<file path="config.mk">
export PLATFORM = ihp-sg13g2
export DESIGN_NAME = hazard_ctrl
export DESIGN_NICKNAME = d
export VERILOG_FILES = /design/src/rtl/hazard_pkg.sv /design/src/rtl/hazard_dist.sv /design/src/rtl/hazard_ctrl.sv
export SDC_FILE = /design/constraint.sdc
export NUM_CORES = 1
export LEC_CHECK = 0
export BUFFER_PORTS_ARGS = -buffer_cell sg13g2_buf_2
export CORE_MARGIN = 25
export CORE_UTILIZATION = 30
export DETAILED_ROUTE_END_ITERATION = 8
export PLACE_DENSITY = 0.62
export SYNTH_ARGS = -nofsm -noshare
export SYNTH_HDL_FRONTEND = slang
export SYNTH_SLANG_ARGS = --single-unit
</file>
<file path="constraint.sdc">
create_clock -name clk -period 1.1 [get_ports clk]
set_input_delay 0.165 -clock clk [delete_from_list [all_inputs] [get_ports clk]]
set_output_delay 0.165 -clock clk [all_outputs]
set_load 0.05 [all_outputs]
</file>
<file path="src/rtl/hazard_pkg.sv">
// rtl/hazard_pkg.sv - shared types and bubble-count constants for the hazard controller
package hazard_pkg;

  typedef enum logic {
    RUN   = 1'b0,
    STALL = 1'b1
  } state_e;

  typedef logic [1:0] bubble_t;

  // Bubbles per producer stage: with forwarding only a load in EX costs a slot
  localparam bubble_t FWD_LOAD_BUBBLES = 2'd1;
  localparam bubble_t BYP_EX_BUBBLES   = 2'd2;
  localparam bubble_t BYP_MEM_BUBBLES  = 2'd1;
  localparam bubble_t BYP_WB_BUBBLES   = 2'd0;
  localparam bubble_t RAW_EX_BUBBLES   = 2'd3;
  localparam bubble_t RAW_MEM_BUBBLES  = 2'd2;
  localparam bubble_t RAW_WB_BUBBLES   = 2'd1;

  function automatic bubble_t max_bubble(input bubble_t a, input bubble_t b);
    return (a > b) ? a : b;
  endfunction

endpackage

</file>
<file path="src/rtl/hazard_dist.sv">
// rtl/hazard_dist.sv - combinational RAW match and worst-case bubble count for both sources
module hazard_dist
  import hazard_pkg::*;
#(
  parameter int REG_AW      = 3,
  parameter int FORWARD_EN  = 1,
  parameter int RF_BYPASS   = 1,
  parameter int ZERO_REG_EN = 0
) (
  input  logic [REG_AW-1:0] id_rs_i,
  input  logic              id_rs_vld_i,
  input  logic [REG_AW-1:0] id_rt_i,
  input  logic              id_rt_vld_i,
  input  logic [REG_AW-1:0] ex_rd_i,
  input  logic              ex_wr_en_i,
  input  logic              ex_is_load_i,
  input  logic [REG_AW-1:0] mem_rd_i,
  input  logic              mem_wr_en_i,
  input  logic [REG_AW-1:0] wb_rd_i,
  input  logic              wb_wr_en_i,
  output bubble_t           bubbles_o
);

  function automatic logic match(input logic [REG_AW-1:0] src, input logic vld,
                                 input logic [REG_AW-1:0] dst, input logic en);
    logic zero_dst;
    zero_dst = (ZERO_REG_EN != 0) && (dst == '0);
    return vld && en && (src == dst) && !zero_dst;
  endfunction

  // Nearer producers always cost more, so first match in EX/MEM/WB order is the maximum
  function automatic bubble_t stage_need(input logic hit_ex, input logic hit_mem,
                                         input logic hit_wb, input logic is_load);
    bubble_t n;
    n = '0;
    if (FORWARD_EN != 0) begin
      if (hit_ex && is_load) n = FWD_LOAD_BUBBLES;
    end else if (RF_BYPASS != 0) begin
      if (hit_ex)       n = BYP_EX_BUBBLES;
      else if (hit_mem) n = BYP_MEM_BUBBLES;
      else if (hit_wb)  n = BYP_WB_BUBBLES;
    end else begin
      if (hit_ex)       n = RAW_EX_BUBBLES;
      else if (hit_mem) n = RAW_MEM_BUBBLES;
      else if (hit_wb)  n = RAW_WB_BUBBLES;
    end
    return n;
  endfunction

  logic    rs_ex, rs_mem, rs_wb;
  logic    rt_ex, rt_mem, rt_wb;
  bubble_t rs_need, rt_need;

  assign rs_ex  = match(id_rs_i, id_rs_vld_i, ex_rd_i,  ex_wr_en_i);
  assign rs_mem = match(id_rs_i, id_rs_vld_i, mem_rd_i, mem_wr_en_i);
  assign rs_wb  = match(id_rs_i, id_rs_vld_i, wb_rd_i,  wb_wr_en_i);
  assign rt_ex  = match(id_rt_i, id_rt_vld_i, ex_rd_i,  ex_wr_en_i);
  assign rt_mem = match(id_rt_i, id_rt_vld_i, mem_rd_i, mem_wr_en_i);
  assign rt_wb  = match(id_rt_i, id_rt_vld_i, wb_rd_i,  wb_wr_en_i);

  assign rs_need   = stage_need(rs_ex, rs_mem, rs_wb, ex_is_load_i);
  assign rt_need   = stage_need(rt_ex, rt_mem, rt_wb, ex_is_load_i);
  assign bubbles_o = max_bubble(rs_need, rt_need);

endmodule

</file>
<file path="src/rtl/hazard_ctrl.sv">
// rtl/hazard_ctrl.sv - stall/flush FSM with bubble counter, memory freeze and saturating perf counters
module hazard_ctrl
  import hazard_pkg::*;
#(
  parameter int REG_AW      = 3,
  parameter int FORWARD_EN  = 1,
  parameter int RF_BYPASS   = 1,
  parameter int ZERO_REG_EN = 0,
  parameter int CNT_W       = 16
) (
  input  logic              clk,
  input  logic              rst,
  input  logic [REG_AW-1:0] id_rs,
  input  logic              id_rs_vld,
  input  logic [REG_AW-1:0] id_rt,
  input  logic              id_rt_vld,
  input  logic [REG_AW-1:0] ex_rd,
  input  logic              ex_wr_en,
  input  logic              ex_is_load,
  input  logic [REG_AW-1:0] mem_rd,
  input  logic              mem_wr_en,
  input  logic [REG_AW-1:0] wb_rd,
  input  logic              wb_wr_en,
  input  logic              flush_req,
  input  logic              mem_stall,
  output logic              pc_hold,
  output logic              fd_hold,
  output logic              de_nop,
  output logic              fd_flush,
  output logic              de_flush,
  output logic              freeze,
  output logic              busy,
  output logic [CNT_W-1:0]  stall_cycles,
  output logic [CNT_W-1:0]  flush_events
);

  state_e           state_q, state_d;
  bubble_t          cnt_q, cnt_d;
  logic [CNT_W-1:0] stall_cnt_q, stall_cnt_d;
  logic [CNT_W-1:0] flush_cnt_q, flush_cnt_d;
  bubble_t          bubbles;
  logic             stall_act;
  logic             flush_act;

  hazard_dist #(
    .REG_AW      (REG_AW),
    .FORWARD_EN  (FORWARD_EN),
    .RF_BYPASS   (RF_BYPASS),
    .ZERO_REG_EN (ZERO_REG_EN)
  ) u_dist (
    .id_rs_i      (id_rs),
    .id_rs_vld_i  (id_rs_vld),
    .id_rt_i      (id_rt),
    .id_rt_vld_i  (id_rt_vld),
    .ex_rd_i      (ex_rd),
    .ex_wr_en_i   (ex_wr_en),
    .ex_is_load_i (ex_is_load),
    .mem_rd_i     (mem_rd),
    .mem_wr_en_i  (mem_wr_en),
    .wb_rd_i      (wb_rd),
    .wb_wr_en_i   (wb_wr_en),
    .bubbles_o    (bubbles)
  );

  // cnt_q holds the stall cycles still owed after the current one; nonzero only in STALL
  always_comb begin
    state_d   = state_q;
    cnt_d     = cnt_q;
    stall_act = 1'b0;
    flush_act = 1'b0;
    if (!mem_stall) begin
      if (flush_req) begin
        flush_act = 1'b1;
        state_d   = RUN;
        cnt_d     = '0;
      end else if (state_q == STALL) begin
        stall_act = 1'b1;
        if (cnt_q == 2'd1) begin
          state_d = RUN;
          cnt_d   = '0;
        end else begin
          cnt_d = cnt_q - 2'd1;
        end
      end else if (bubbles != '0) begin
        stall_act = 1'b1;
        cnt_d     = bubbles - 2'd1;
        state_d   = (bubbles > 2'd1) ? STALL : RUN;
      end
    end
  end

  always_comb begin
    stall_cnt_d = stall_cnt_q;
    flush_cnt_d = flush_cnt_q;
    if (stall_act && (stall_cnt_q != '1)) stall_cnt_d = stall_cnt_q + 1'b1;
    if (flush_act && (flush_cnt_q != '1)) flush_cnt_d = flush_cnt_q + 1'b1;
  end

  always_ff @(posedge clk) begin
    if (rst) begin
      state_q     <= RUN;
      cnt_q       <= '0;
      stall_cnt_q <= '0;
      flush_cnt_q <= '0;
    end else begin
      state_q     <= state_d;
      cnt_q       <= cnt_d;
      stall_cnt_q <= stall_cnt_d;
      flush_cnt_q <= flush_cnt_d;
    end
  end

  assign pc_hold      = stall_act;
  assign fd_hold      = stall_act;
  assign de_nop       = stall_act;
  assign fd_flush     = flush_act;
  assign de_flush     = flush_act;
  assign freeze       = mem_stall;
  assign busy         = (state_q == STALL);
  assign stall_cycles = stall_cnt_q;
  assign flush_events = flush_cnt_q;

endmodule

</file>
==> results of run 1 <==
## cells by family after synthesis
logic type / synth area share, %
AO/OA/AOI/OAI: 5.13
XOR/XNOR: 5.04
buffers and inverters: 5.38
flip-flops: 45.8
multiplexers: 7.27
other: 0.194
AND/OR/NAND/NOR: 31.2
## sequential cells by signal (all words and copies together) (netlist names)
register      count
stall_cycles     16
flush_events     16
cnt_q             2
busy              1
## layout make-up
cell class | instances | area (um^2) | area share (%)
Multi-Input combinational cell | 171 | 2010 | 36.4
Tie cell | 35 | 254 | 4.61
Inverter | 16 | 87.1 | 1.58
Clock buffer | 10 | 138 | 2.50
Timing Repair Buffer | 121 | 1240 | 22.5
Sequential cell | 35 | 1760 | 32.0
Clock inverter | 5 | 27.2 | 0.493
## metrics by stage
stage | utilization, % | hold slack [ps] | total power, mW
after detailed placement | 40.8 | 292 | 1.91
after global placement | 40.8 | 287 | 1.90
after global routing | 45.4 | 240 | 2.66
after floorplan | - | 283 | 1.84
final | 45.4 | 237 | 2.56
after CTS | 43.7 | 233 | 2.58
## worst paths after layout
kind | start | slack, ps | endpoint
worst max-delay path | id_rt[0] | -120 | fd_hold
worst min-delay path | rst | 240 | flush_events[0]
worst max register to register | stall_cycles[3] | -30 | stall_cycles[7]
worst min register to register | flush_events[6] | 300 | flush_events[6]
## critical path, delay by kind of cell
family / cells / cell delay, ps
and+or+nand+nor: 2 / 270
buffers and inverters: 4 / 380
xor gates and xnor gates: 1 / 110
AOI/OAI and AO/OA: 1 / 140
## routing by layer
layer,GRT usage (%),wire length (um),up-vias
Metal1,-,-,1109
Metal2,11.8,4980,893
Metal3,7.01,3750,28
Metal4,0,102,0
Metal5,0,0,-
## synthesized netlist by cell type
library cell  count  area, um^2
a21o_1            1        12.7
a21oi_1          11        99.8
a221oi_1          1        14.5
a22oi_1           1        10.8
and2_1            2        18.1
and3_1            2        25.4
and4_1            5        72.6
buf_1            10        72.6
buf_2             3        27.2
buf_4             1        14.5
dfrbpq_1         35        1710
inv_1            16        87.1
mux2_1           15         272
nand2_1          16         116
nand2_2           1        10.9
nand2b_1          1        9.07
nand2b_2          1        14.5
nand3_1           8        72.6
nand3b_1          3        38.1
nand4_1           2        21.8
nor2_1           32         232
nor2_2            1        10.9
nor2b_1          13         118
nor3_1           19         172
nor4_1            7        76.2
nor4_2            4        87.1
o21ai_1           6        54.4
or2_1             2        18.1
or3_1             2        25.4
or4_1             2        29.0
tiehi             1        7.26
xnor2_1           7         102
xor2_1            6        87.1
## power groups by stage
stage	clock network (mW)	registers [mW]	logic [mW]
3_5_place_dp	0	1.75	0.155
5_1_grt	0.737	1.73	0.198
2_1_floorplan	0	1.76	0.0771
3_3_place_gp	0	1.75	0.153
4_1_cts	0.679	1.73	0.172
6_report	0.648	1.73	0.180
## timing repair
item	CTS	global route
endpoints found under the setup margin	13	33
endpoints found under the hold margin	0	0
gates resized for setup	18	21
setup buffers	2	11
pin swaps	4	19
==> metrics.md, run 1 <==
| Metric | Value |
|---|---|
| Drt total wl | 8.84 mm |
| Relative slew slack | 90.6% |
| CTS tree | built |
| GRT Overall Usage | 4.57% |
| Gpl congestion | 0.537 |
| Layout cell share with drive strength beyond 1 | 35.6% |
| Crit end category | primary output |
| Syn Std Cell Area | 3740 um^2 |
| Leak Pwr | 440 nW |
| Synthesis Warnings | 1 |
| CTS Hold Bufs | 0 |
| DRT iter0 DRCs | 67 |
| Sequential Power Share | 67.6% |
| Die area | 26200 um^2 |
| Core area | 12200 um^2 |
| Net load switching power | 0.429 mW |
| Filler cells | 760 |
| Dpl cell area | 4960 um^2 |
| Tap Cells | 0 |
| Fin crit period | 1220 ps |
| Clock Tree Buf Depth | 2 |
| Combinational share of power | 7.0% |
| Int Power | 2.13 mW |
| Clock Skew | 5.79 ps |
| Die Y | 162 um |
| Via count | 2030 |
| Initial antenna violation count | 0 |
| Maximum VDD drop | 8.63 mV |
| Max-fanout violation count | 0 |
| Root buf cell | buf_4 |
| Std cell rows | 29 |
| Power per Cell Area | 464 nW/um^2 |
| DP Worst Slack | -227 ps |
| Commonest non-fill, non-tap cell in the layout | buf_2 |
| TritonCTS Sinks | 35 |
| Final cell count without fillers | 393 |
| CP Launch Type | primary input |
| Synth Register Bits | 35 |
| Syn-to-layout area delta | 47.3% |
| Vias in the first global route | 2029 |
| Port bufs | 55 |
| Fin Setup TNS | -1290 ps |
| RSZ-0062 raised after global routing | yes |
| CTS H-tree lvls | 3 |
| Critical path type | primary input to primary output |
| Die Wd | 162 um |
| TritonRoute pass-1 iters | 4 |
| CP cell instances | buf_16 > xor2_1 > nor4_2 > a221oi_1 > buf_8 > buf_16 > nor2_2 > buf_8 |
| WL per Instance | 22.5 um |
| Largest net degree at the start of global routing | 9 |
| Residual DRC count | 0 |
| Total gr overflow | 0 |
| Sequential area share after synthesis | 45.8% |
| Final Hold Viols | 0 |
| IO Count | 64 |
| Commonest non-fill, non-tap cells in the layout | 58 x buf_2, 51 x buf_1, 35 x tiehi |
| Inst Count DP | 366 |
| Cells after synthesis | 237 |
| Status | complete, but fails checks |
| Final ANT Viol Nets | 0 |
| Failing checks | negative setup slack |
| FF-to-FF path depth | 5 |
| CTS Buf Count | 9 |
| Final worst slack | -123 ps |
| Fin crit share | 111% |
| Crit path arrival time | 1060 ps |
| Vias per cell | 5.17 |
| Average cell area after synthesis | 15.8 um^2 |
| Final layout net count | 414 |
| HPWL after DPL | 6.75 mm |
| Slew Limit Fails | 0 |
| Fmax achieved | 0.818 GHz |
| CP required | 940 ps |
| First-pass GRT wire length | 13.3 mm |
| # setup viols final | 19 |
| Crit path largest cell delay | 150 ps |
| Worst Hold Depth | 3 |
| Netlist cell types | 33 |
| Clock Pin Slew Worst Setup and Hold Paths | 40 ps |
| CP max stage cell | nor4_2 |
| Max cap viols | 0 |
| Clock Latency Late Sink | 230 ps |
| Worst-Margin Slew | 235 ps |
| Antenna cells | 0 |
| Fin area | 5520 um^2 |
| Clock power share | 25.3% |
| Maximum fanout along the worst path | 3 |
| Starting Density | 30.8% |
| Switching Share | 16.8% |
| Min-Delay Path Class | primary input to flip-flop |
No activity file was read; power rests on OpenSTA's default activity.
==> inputs of run 2 (changes only) <==
--- a/config.mk
+++ b/config.mk
@@ -9,7 +9,7 @@
 export CORE_MARGIN = 25
 export CORE_UTILIZATION = 30
 export DETAILED_ROUTE_END_ITERATION = 8
-export PLACE_DENSITY = 0.62
+export PLACE_DENSITY = 0.6
 export SYNTH_ARGS = -nofsm -noshare
 export SYNTH_HDL_FRONTEND = slang
 export SYNTH_SLANG_ARGS = --single-unit
==> constraint.sdc (replaced) <==
create_clock -name clk -period 1.5 [get_ports clk]
set_input_delay 0.225 -clock clk [delete_from_list [all_inputs] [get_ports clk]]
set_output_delay 0.225 -clock clk [all_outputs]
set_load 0.05 [all_outputs]
==> run 2 against run 1 <==
  * The flow now finishes without violations
  * Design area is 14% lower
  * Wire length is 13% lower
  * Sequential power down 27%
  * First-iteration DRC count rose by 49%
  * Power shrank 28%
  * Die area did not move
  * Utilization fell by 6.6 points
  * Via count decreased by 11%
  * Register-to-register slack gained 260 ps
==> metrics.md, run 2 (same netlist as run 1, synthesis figures left out) <==
| Metric | Value |
|---|---|
| Status | complete, no violations |
| CP delay by family, top | buffers and inverters |
| Crit path arrival time | 1190 ps (+130 ps) |
| HPWL after DPL | 6.08 mm (-9.9%) |
| Critical path type | primary input to primary output |
| Final ANT Viol Nets | 0 (unchanged) |
| Leak Pwr | 474 nW (+7.8%) |
| Dpl cell area | 4550 um^2 (-8.2%) |
| Fin area | 4720 um^2 (-14%) |
| Drt total wl | 7.66 mm (-13%) |
| Metal3 wire length | 3.40 mm (-9.3%) |
| WL per Instance | 22.1 um (-1.6%) |
| Max-fanout violation count | 0 (unchanged) |
| Max cap viols | 0 (unchanged) |
| Layout cell share with drive strength beyond 1 | 22.0% (-14 points) |
| Vias in the first global route | 1804 (-11%) |
| WHS | 233 ps (-4.70 ps) |
| Min-Delay Path Class | primary input to flip-flop |
| Finished Core Util | 38.8% (-6.6 points) |
| Starting Density | 30.8% (unchanged) |
| Fin crit share | 94.6% |
| Uppermost layer routed | Metal4 |
| Relative slew slack | 86.1% (-4.5 points) |
| CP cell instances | buf_2 > xor2_1 > nor4_1 > a221oi_1 > buf_8 > buf_2 > nor2_2 > buf_2 |
| Commonest non-fill, non-tap cell in the layout | buf_2 |
| Via count | 1810 (-11%) |
| Largest net degree at the start of global routing | 9 (unchanged) |
| Clock Latency Late Sink | 230 ps (about the same) |
| Die area | 26200 um^2 (unchanged) |
| Residual DRC count | 0 (unchanged) |
| Fmax achieved | 0.705 GHz |
| Inst Count DP | 332 (-9.3%) |
| Final Hold Viols | 0 (unchanged) |
| TritonCTS Sinks | 35 (unchanged) |
| CTS Buf Count | 9 (unchanged) |
| CTS H-tree lvls | 3 (unchanged) |
| Final Power | 1.83 mW (-28%) |
| # setup viols final | 0 (-19) |
| Fin crit period | 1420 ps |
| Buf/Inv on CP | 4 (unchanged) |
| CP Launch Type | primary input |
| Clock Skew | 6.09 ps (+0.300 ps) |
| Initial antenna violation count | 0 (unchanged) |
| Crit end category | primary output |
| Core area | 12200 um^2 (unchanged) |
| Slew Limit Fails | 0 (unchanged) |
| Die Y | 162 um (unchanged) |
| CP max stage cell | nor4_1 |
| Syn-to-layout area delta | 26.0% |
| First-pass GRT wire length | 11.6 mm (-13%) |
| Maximum fanout along the worst path | 7 (+4) |
| DRT iter0 DRCs | 100 (+49%) |
| Port bufs | 55 (unchanged) |
| Power per Cell Area | 388 nW/um^2 (-16%) |
| Clock Tree Buf Depth | 2 (unchanged) |
| Std cell rows | 29 (unchanged) |
| Root buf cell | buf_4 |
| CP required | 1270 ps (+330 ps) |
| Worst-Margin Slew | 348 ps (+112 ps) |
| RSZ-0062 raised after global routing | yes |
| Antenna cells | 0 (unchanged) |
| Commonest non-fill, non-tap cells in the layout | 56 x buf_2, 35 x dfrbpq_1, 35 x tiehi |
| Die Wd | 162 um (unchanged) |
| TritonRoute pass-1 iters | 4 (unchanged) |
| Clock Pin Slew Worst Setup and Hold Paths | 40 ps (about the same) |
| CTS tree | built |
| Total gr overflow | 0 (unchanged) |
| Metal4 wire len | 73 um (-28%) |
| IO Count | 64 (unchanged) |
| Tap Cells | 0 (unchanged) |
| Filler cells | 801 (+5.4%) |
| Vias per cell | 5.23 (+1.3%) |
| GRT Overall Usage | 4.04% (-0.54 points) |
| Metal2 Wirelength | 4.18 mm (-16%) |
| Maximum VDD drop | 4.00 mV (-54%) |
| CP most frequent cell | buf_2 |
| Gpl congestion | 0.505 (-6.0%) |
| Final layout net count | 368 (-11%) |
| Final cell count without fillers | 346 (-12%) |
| Crit path largest cell delay | 180 ps (+30 ps) |
## run 2: final timing paths
check	start	depth (start not counted)	end	slack, ps
min	mem_stall	3	busy	230
max	ex_rd[1]	8	fd_hold	80
min reg2reg	flush_events[3]	2	flush_events[3]	300
max reg2reg	flush_events[4]	5	flush_events[14]	230
## run 2: metal layers
layer | up-vias | track usage [%]
Metal1 | 1014 | -
Metal2 | 773 | 9.84
Metal3 | 23 | 6.65
Metal4 | 0 | 0
Metal5 | - | 0
## run 2: what timing repair did
action                                  in CTS  in global routing
hold buffers                                 0                  0
setup buffers                                0                  0
gates resized for setup                      0                  1
endpoints found under the setup margin       0                  3
## run 2: through the flow
stage	setup slack (ps)	TNS [ps]
detailed placement	54.0	0
CTS	51.7	0
global placement	88.6	0
global route	-7.74	-22.7
floorplan	86.8	0
finish	80.7	0
## run 2: worst min-delay path, stage by stage
cell and delay (ps):
buf_2 100, nor2_1 70, nor3_1 40
## run 2: final cells by class
class | instances | area [um^2] | share of cell area [%]
Inverter | 16 | 87.1 | 1.85
Clock buffer | 9 | 131 | 2.77
Multi-Input combinational cell | 171 | 1840 | 38.9
Clock inverter | 5 | 27.2 | 0.577
Tie cell | 35 | 254 | 5.38
Sequential cell | 35 | 1710 | 36.3
Timing Repair Buffer | 75 | 670 | 14.2
## run 2: where the power goes
part	total (mW)	switching (mW)	internal, mW
clock	0.462	0.232	0.230
sequential	1.27	0.00286	1.26
combinational	0.102	0.0659	0.0363
total	1.83	0.301	1.53
==> inputs of run 3 (changes only) <==
--- a/config.mk
+++ b/config.mk
@@ -10,6 +10,7 @@
 export CORE_UTILIZATION = 30
 export DETAILED_ROUTE_END_ITERATION = 8
 export PLACE_DENSITY = 0.6
+export SETUP_SLACK_MARGIN = 0.2
 export SYNTH_ARGS = -nofsm -noshare
 export SYNTH_HDL_FRONTEND = slang
 export SYNTH_SLANG_ARGS = --single-unit
==> run 3 against run 2 <==
  * Die area is the same
  * Combinational power grew 13%
  * Sequential share of layout area shrank 1.8 points
  * Largest cell class unchanged
  * Global-route usage grew 0.083 points
  * Count of clock-buffer cells in the layout grew 2
==> metrics.md, run 3 (same netlist as run 1, synthesis figures left out) <==
| Metric | Value |
|---|---|
| Status | complete, no violations |
| Commonest non-fill, non-tap cells in the layout | 54 x buf_2, 35 x tiehi, 35 x buf_1 |
| CTS H-tree lvls | 3 (unchanged) |
| Max cap viols | 0 (unchanged) |
| CTS Hold Bufs | 0 (unchanged) |
| Vias per cell | 5.10 (-2.4%) |
| Worst Hold Depth | 2 (-1) |
| Crit path arrival time | 1370 ps (+180 ps) |
| Total gr overflow | 0 (unchanged) |
| Metal4 wire len | 83 um (+14%) |
| HP Start | rst |
| Power per Cell Area | 368 nW/um^2 (-5.1%) |
| Uppermost layer routed | Metal4 |
| Clock power share | 25.8% (+0.6 points) |
| Fin Setup TNS | 0 ps (unchanged) |
| Die Wd | 162 um (unchanged) |
| Starting Density | 30.8% (unchanged) |
| CP required | 1610 ps (+340 ps) |
| Worst-Margin Slew | 225 ps (-123 ps) |
| Metal3 wire length | 3.49 mm (+2.7%) |
| Tap Cells | 0 (unchanged) |
| Max-fanout violation count | 0 (unchanged) |
| CTS Buf Count | 9 (unchanged) |
| Antenna cells | 0 (unchanged) |
| Clock Skew | 8.69 ps (+2.60 ps) |
| Sequential Power Share | 68.1% (-1.1 points) |
| Core area | 12200 um^2 (unchanged) |
| Drt total wl | 8.02 mm (+4.7%) |
| Reg-to-reg slack, setup | 250 ps (+20 ps) |
| Min-Delay Path Class | primary input to flip-flop |
| Fin crit share | 83.6% (-11 points) |
| DP Worst Slack | 94.9 ps (+40.9 ps) |
| TritonRoute pass-1 iters | 4 (unchanged) |
| Relative slew slack | 91.0% (+4.9 points) |
| Commonest non-fill, non-tap cell in the layout | buf_2 |
| RSZ-0062 raised after global routing | yes |
| Int Power | 1.56 mW (+1.7%) |
| Slew Limit Fails | 0 (unchanged) |
| Clock Latency Late Sink | 230 ps (about the same) |
| # setup viols final | 0 (unchanged) |
| Final worst slack | 246 ps (+165 ps) |
| TritonCTS Sinks | 35 (unchanged) |
| HPWL after DPL | 6.16 mm (+1.4%) |
| DRT iter0 DRCs | 64 (-36%) |
| Final layout net count | 388 (+5.4%) |
| Layout cell share with drive strength beyond 1 | 28.0% (+6.0 points) |
| Maximum VDD drop | 2.35 mV (-41%) |
| Finished Core Util | 41.6% (+2.8 points) |
| Die area | 26200 um^2 (unchanged) |
| Leak Pwr | 461 nW (-2.8%) |
| FF-to-FF path depth | 6 (+1) |
| Clock Tree Buf Depth | 2 (unchanged) |
| Syn-to-layout area delta | 35.1% |
| IO Count | 64 (unchanged) |
| Switching Share | 16.5% (+0.039 points) |
| Fmax achieved | 0.797 GHz (+13%) |
| First-pass GRT wire length | 12.0 mm (+3.9%) |
| WHS | 179 ps (-53.4 ps) |
| Combinational share of power | 6.2% (+0.6 points) |
| GRT Overall Usage | 4.12% (+0.083 points) |
| Critical path type | flip-flop to flip-flop |
| Port bufs | 55 (unchanged) |
| Crit end category | flip-flop |
| Final ANT Viol Nets | 0 (unchanged) |
| CP Launch Type | flip-flop |
| Fin crit period | 1250 ps (-165 ps) |
| Die Y | 162 um (unchanged) |
| Residual DRC count | 0 (unchanged) |
| Initial antenna violation count | 0 (unchanged) |
| Hold EP | flush_events[12] |
| Via count | 1878 (+3.8%) |
| Root buf cell | buf_4 |
| Clock Pin Slew Worst Setup and Hold Paths | 40 ps (about the same) |
| WL per Instance | 21.8 um (-1.6%) |
| Metal2 Wirelength | 4.44 mm (+6.2%) |
| Net load switching power | 0.307 mW (+2.0%) |
| Gpl congestion | 0.504 (-0.20%) |
| RR Endpoint | flush_events[13] |
| Final Power | 1.86 mW (+1.7%) |
| Largest net degree at the start of global routing | 9 (unchanged) |
| Maximum fanout along the worst path | 7 (unchanged) |
| Std cell rows | 29 (unchanged) |
| Final Hold Viols | 0 (unchanged) |
| Reg2Reg Launch Point | flush_events[5] |
| Vias in the first global route | 1860 (+3.1%) |
| CTS tree | built |
==> run 3: cell count changes in the layout (fill, tap and decap cells not counted), moves of 2 or more <==
cell / before / now
nor4_2: 5 / 7
nor3_2: 0 / 3
dfrbpq_1: 35 / 18
nor4_1: 6 / 4
buf_1: 17 / 35
buf_8: 1 / 8
nor3_1: 19 / 16
dfrbpq_2: 0 / 17
buf_2: 56 / 54
==> run 3: layout make-up <==
type	instances	area (um^2)
Fill cell	780	7090
Clock inverter	5	27.2
Tie cell	35	254
Clock buffer	11	145
Timing Repair Buffer	95	918
Sequential cell	35	1750
Multi-Input combinational cell	171	1880
Inverter	16	87.1
==> run 3: worst max-delay path, cell delays in order, from the launching register on <==
cell	delay [ps]
dfrbpq_2	200
nand4_1	180
or4_1	320
buf_2	110
nor3_2	90
mux2_1	170
and2_1	70
==> run 3: stage by stage <==
stage / area (um^2) / std cells
after floorplan: 4050 / 271
after global placement: 4550 / 329
after detailed placement: 4550 / 329
after CTS: 4720 / 345
after global routing: 5060 / 368
final: 5060 / 368
==> run 3: routing by layer <==
layer | up-vias | global-route usage, %
Metal1 | 1056 | -
Metal2 | 806 | 10.2
Metal3 | 16 | 6.63
Metal4 | 0 | 0
Metal5 | - | 0
==> run 3: how the worst max path moves through the flow <==
stage / slack (ps) / from / to
after floorplan: 150 / ex_rd[0] / fd_hold
after global placement: 110 / ex_rd[0] / stall_cycles[8]
after detailed placement: 90 / ex_rd[0] / cnt_q[1]
after CTS: 220 / ex_rd[0] / de_nop
after global routing: 150 / id_rs[1] / de_nop
final: 250 / flush_events[5] / flush_events[13]
==> run 3: power groups by stage <==
stage / clock, mW / sequential [mW] / combinational [mW]
2_1_floorplan: 0 / 1.29 / 0.0563
3_3_place_gp: 0 / 1.28 / 0.0977
3_5_place_dp: 0 / 1.28 / 0.0999
4_1_cts: 0.500 / 1.27 / 0.100
5_1_grt: 0.544 / 1.27 / 0.127
6_report: 0.480 / 1.27 / 0.115
==> run 3: timing repair <==
action	in CTS	in global routing
gates resized for setup	0	20
setup endpoints to repair	0	16
setup buffers	0	23
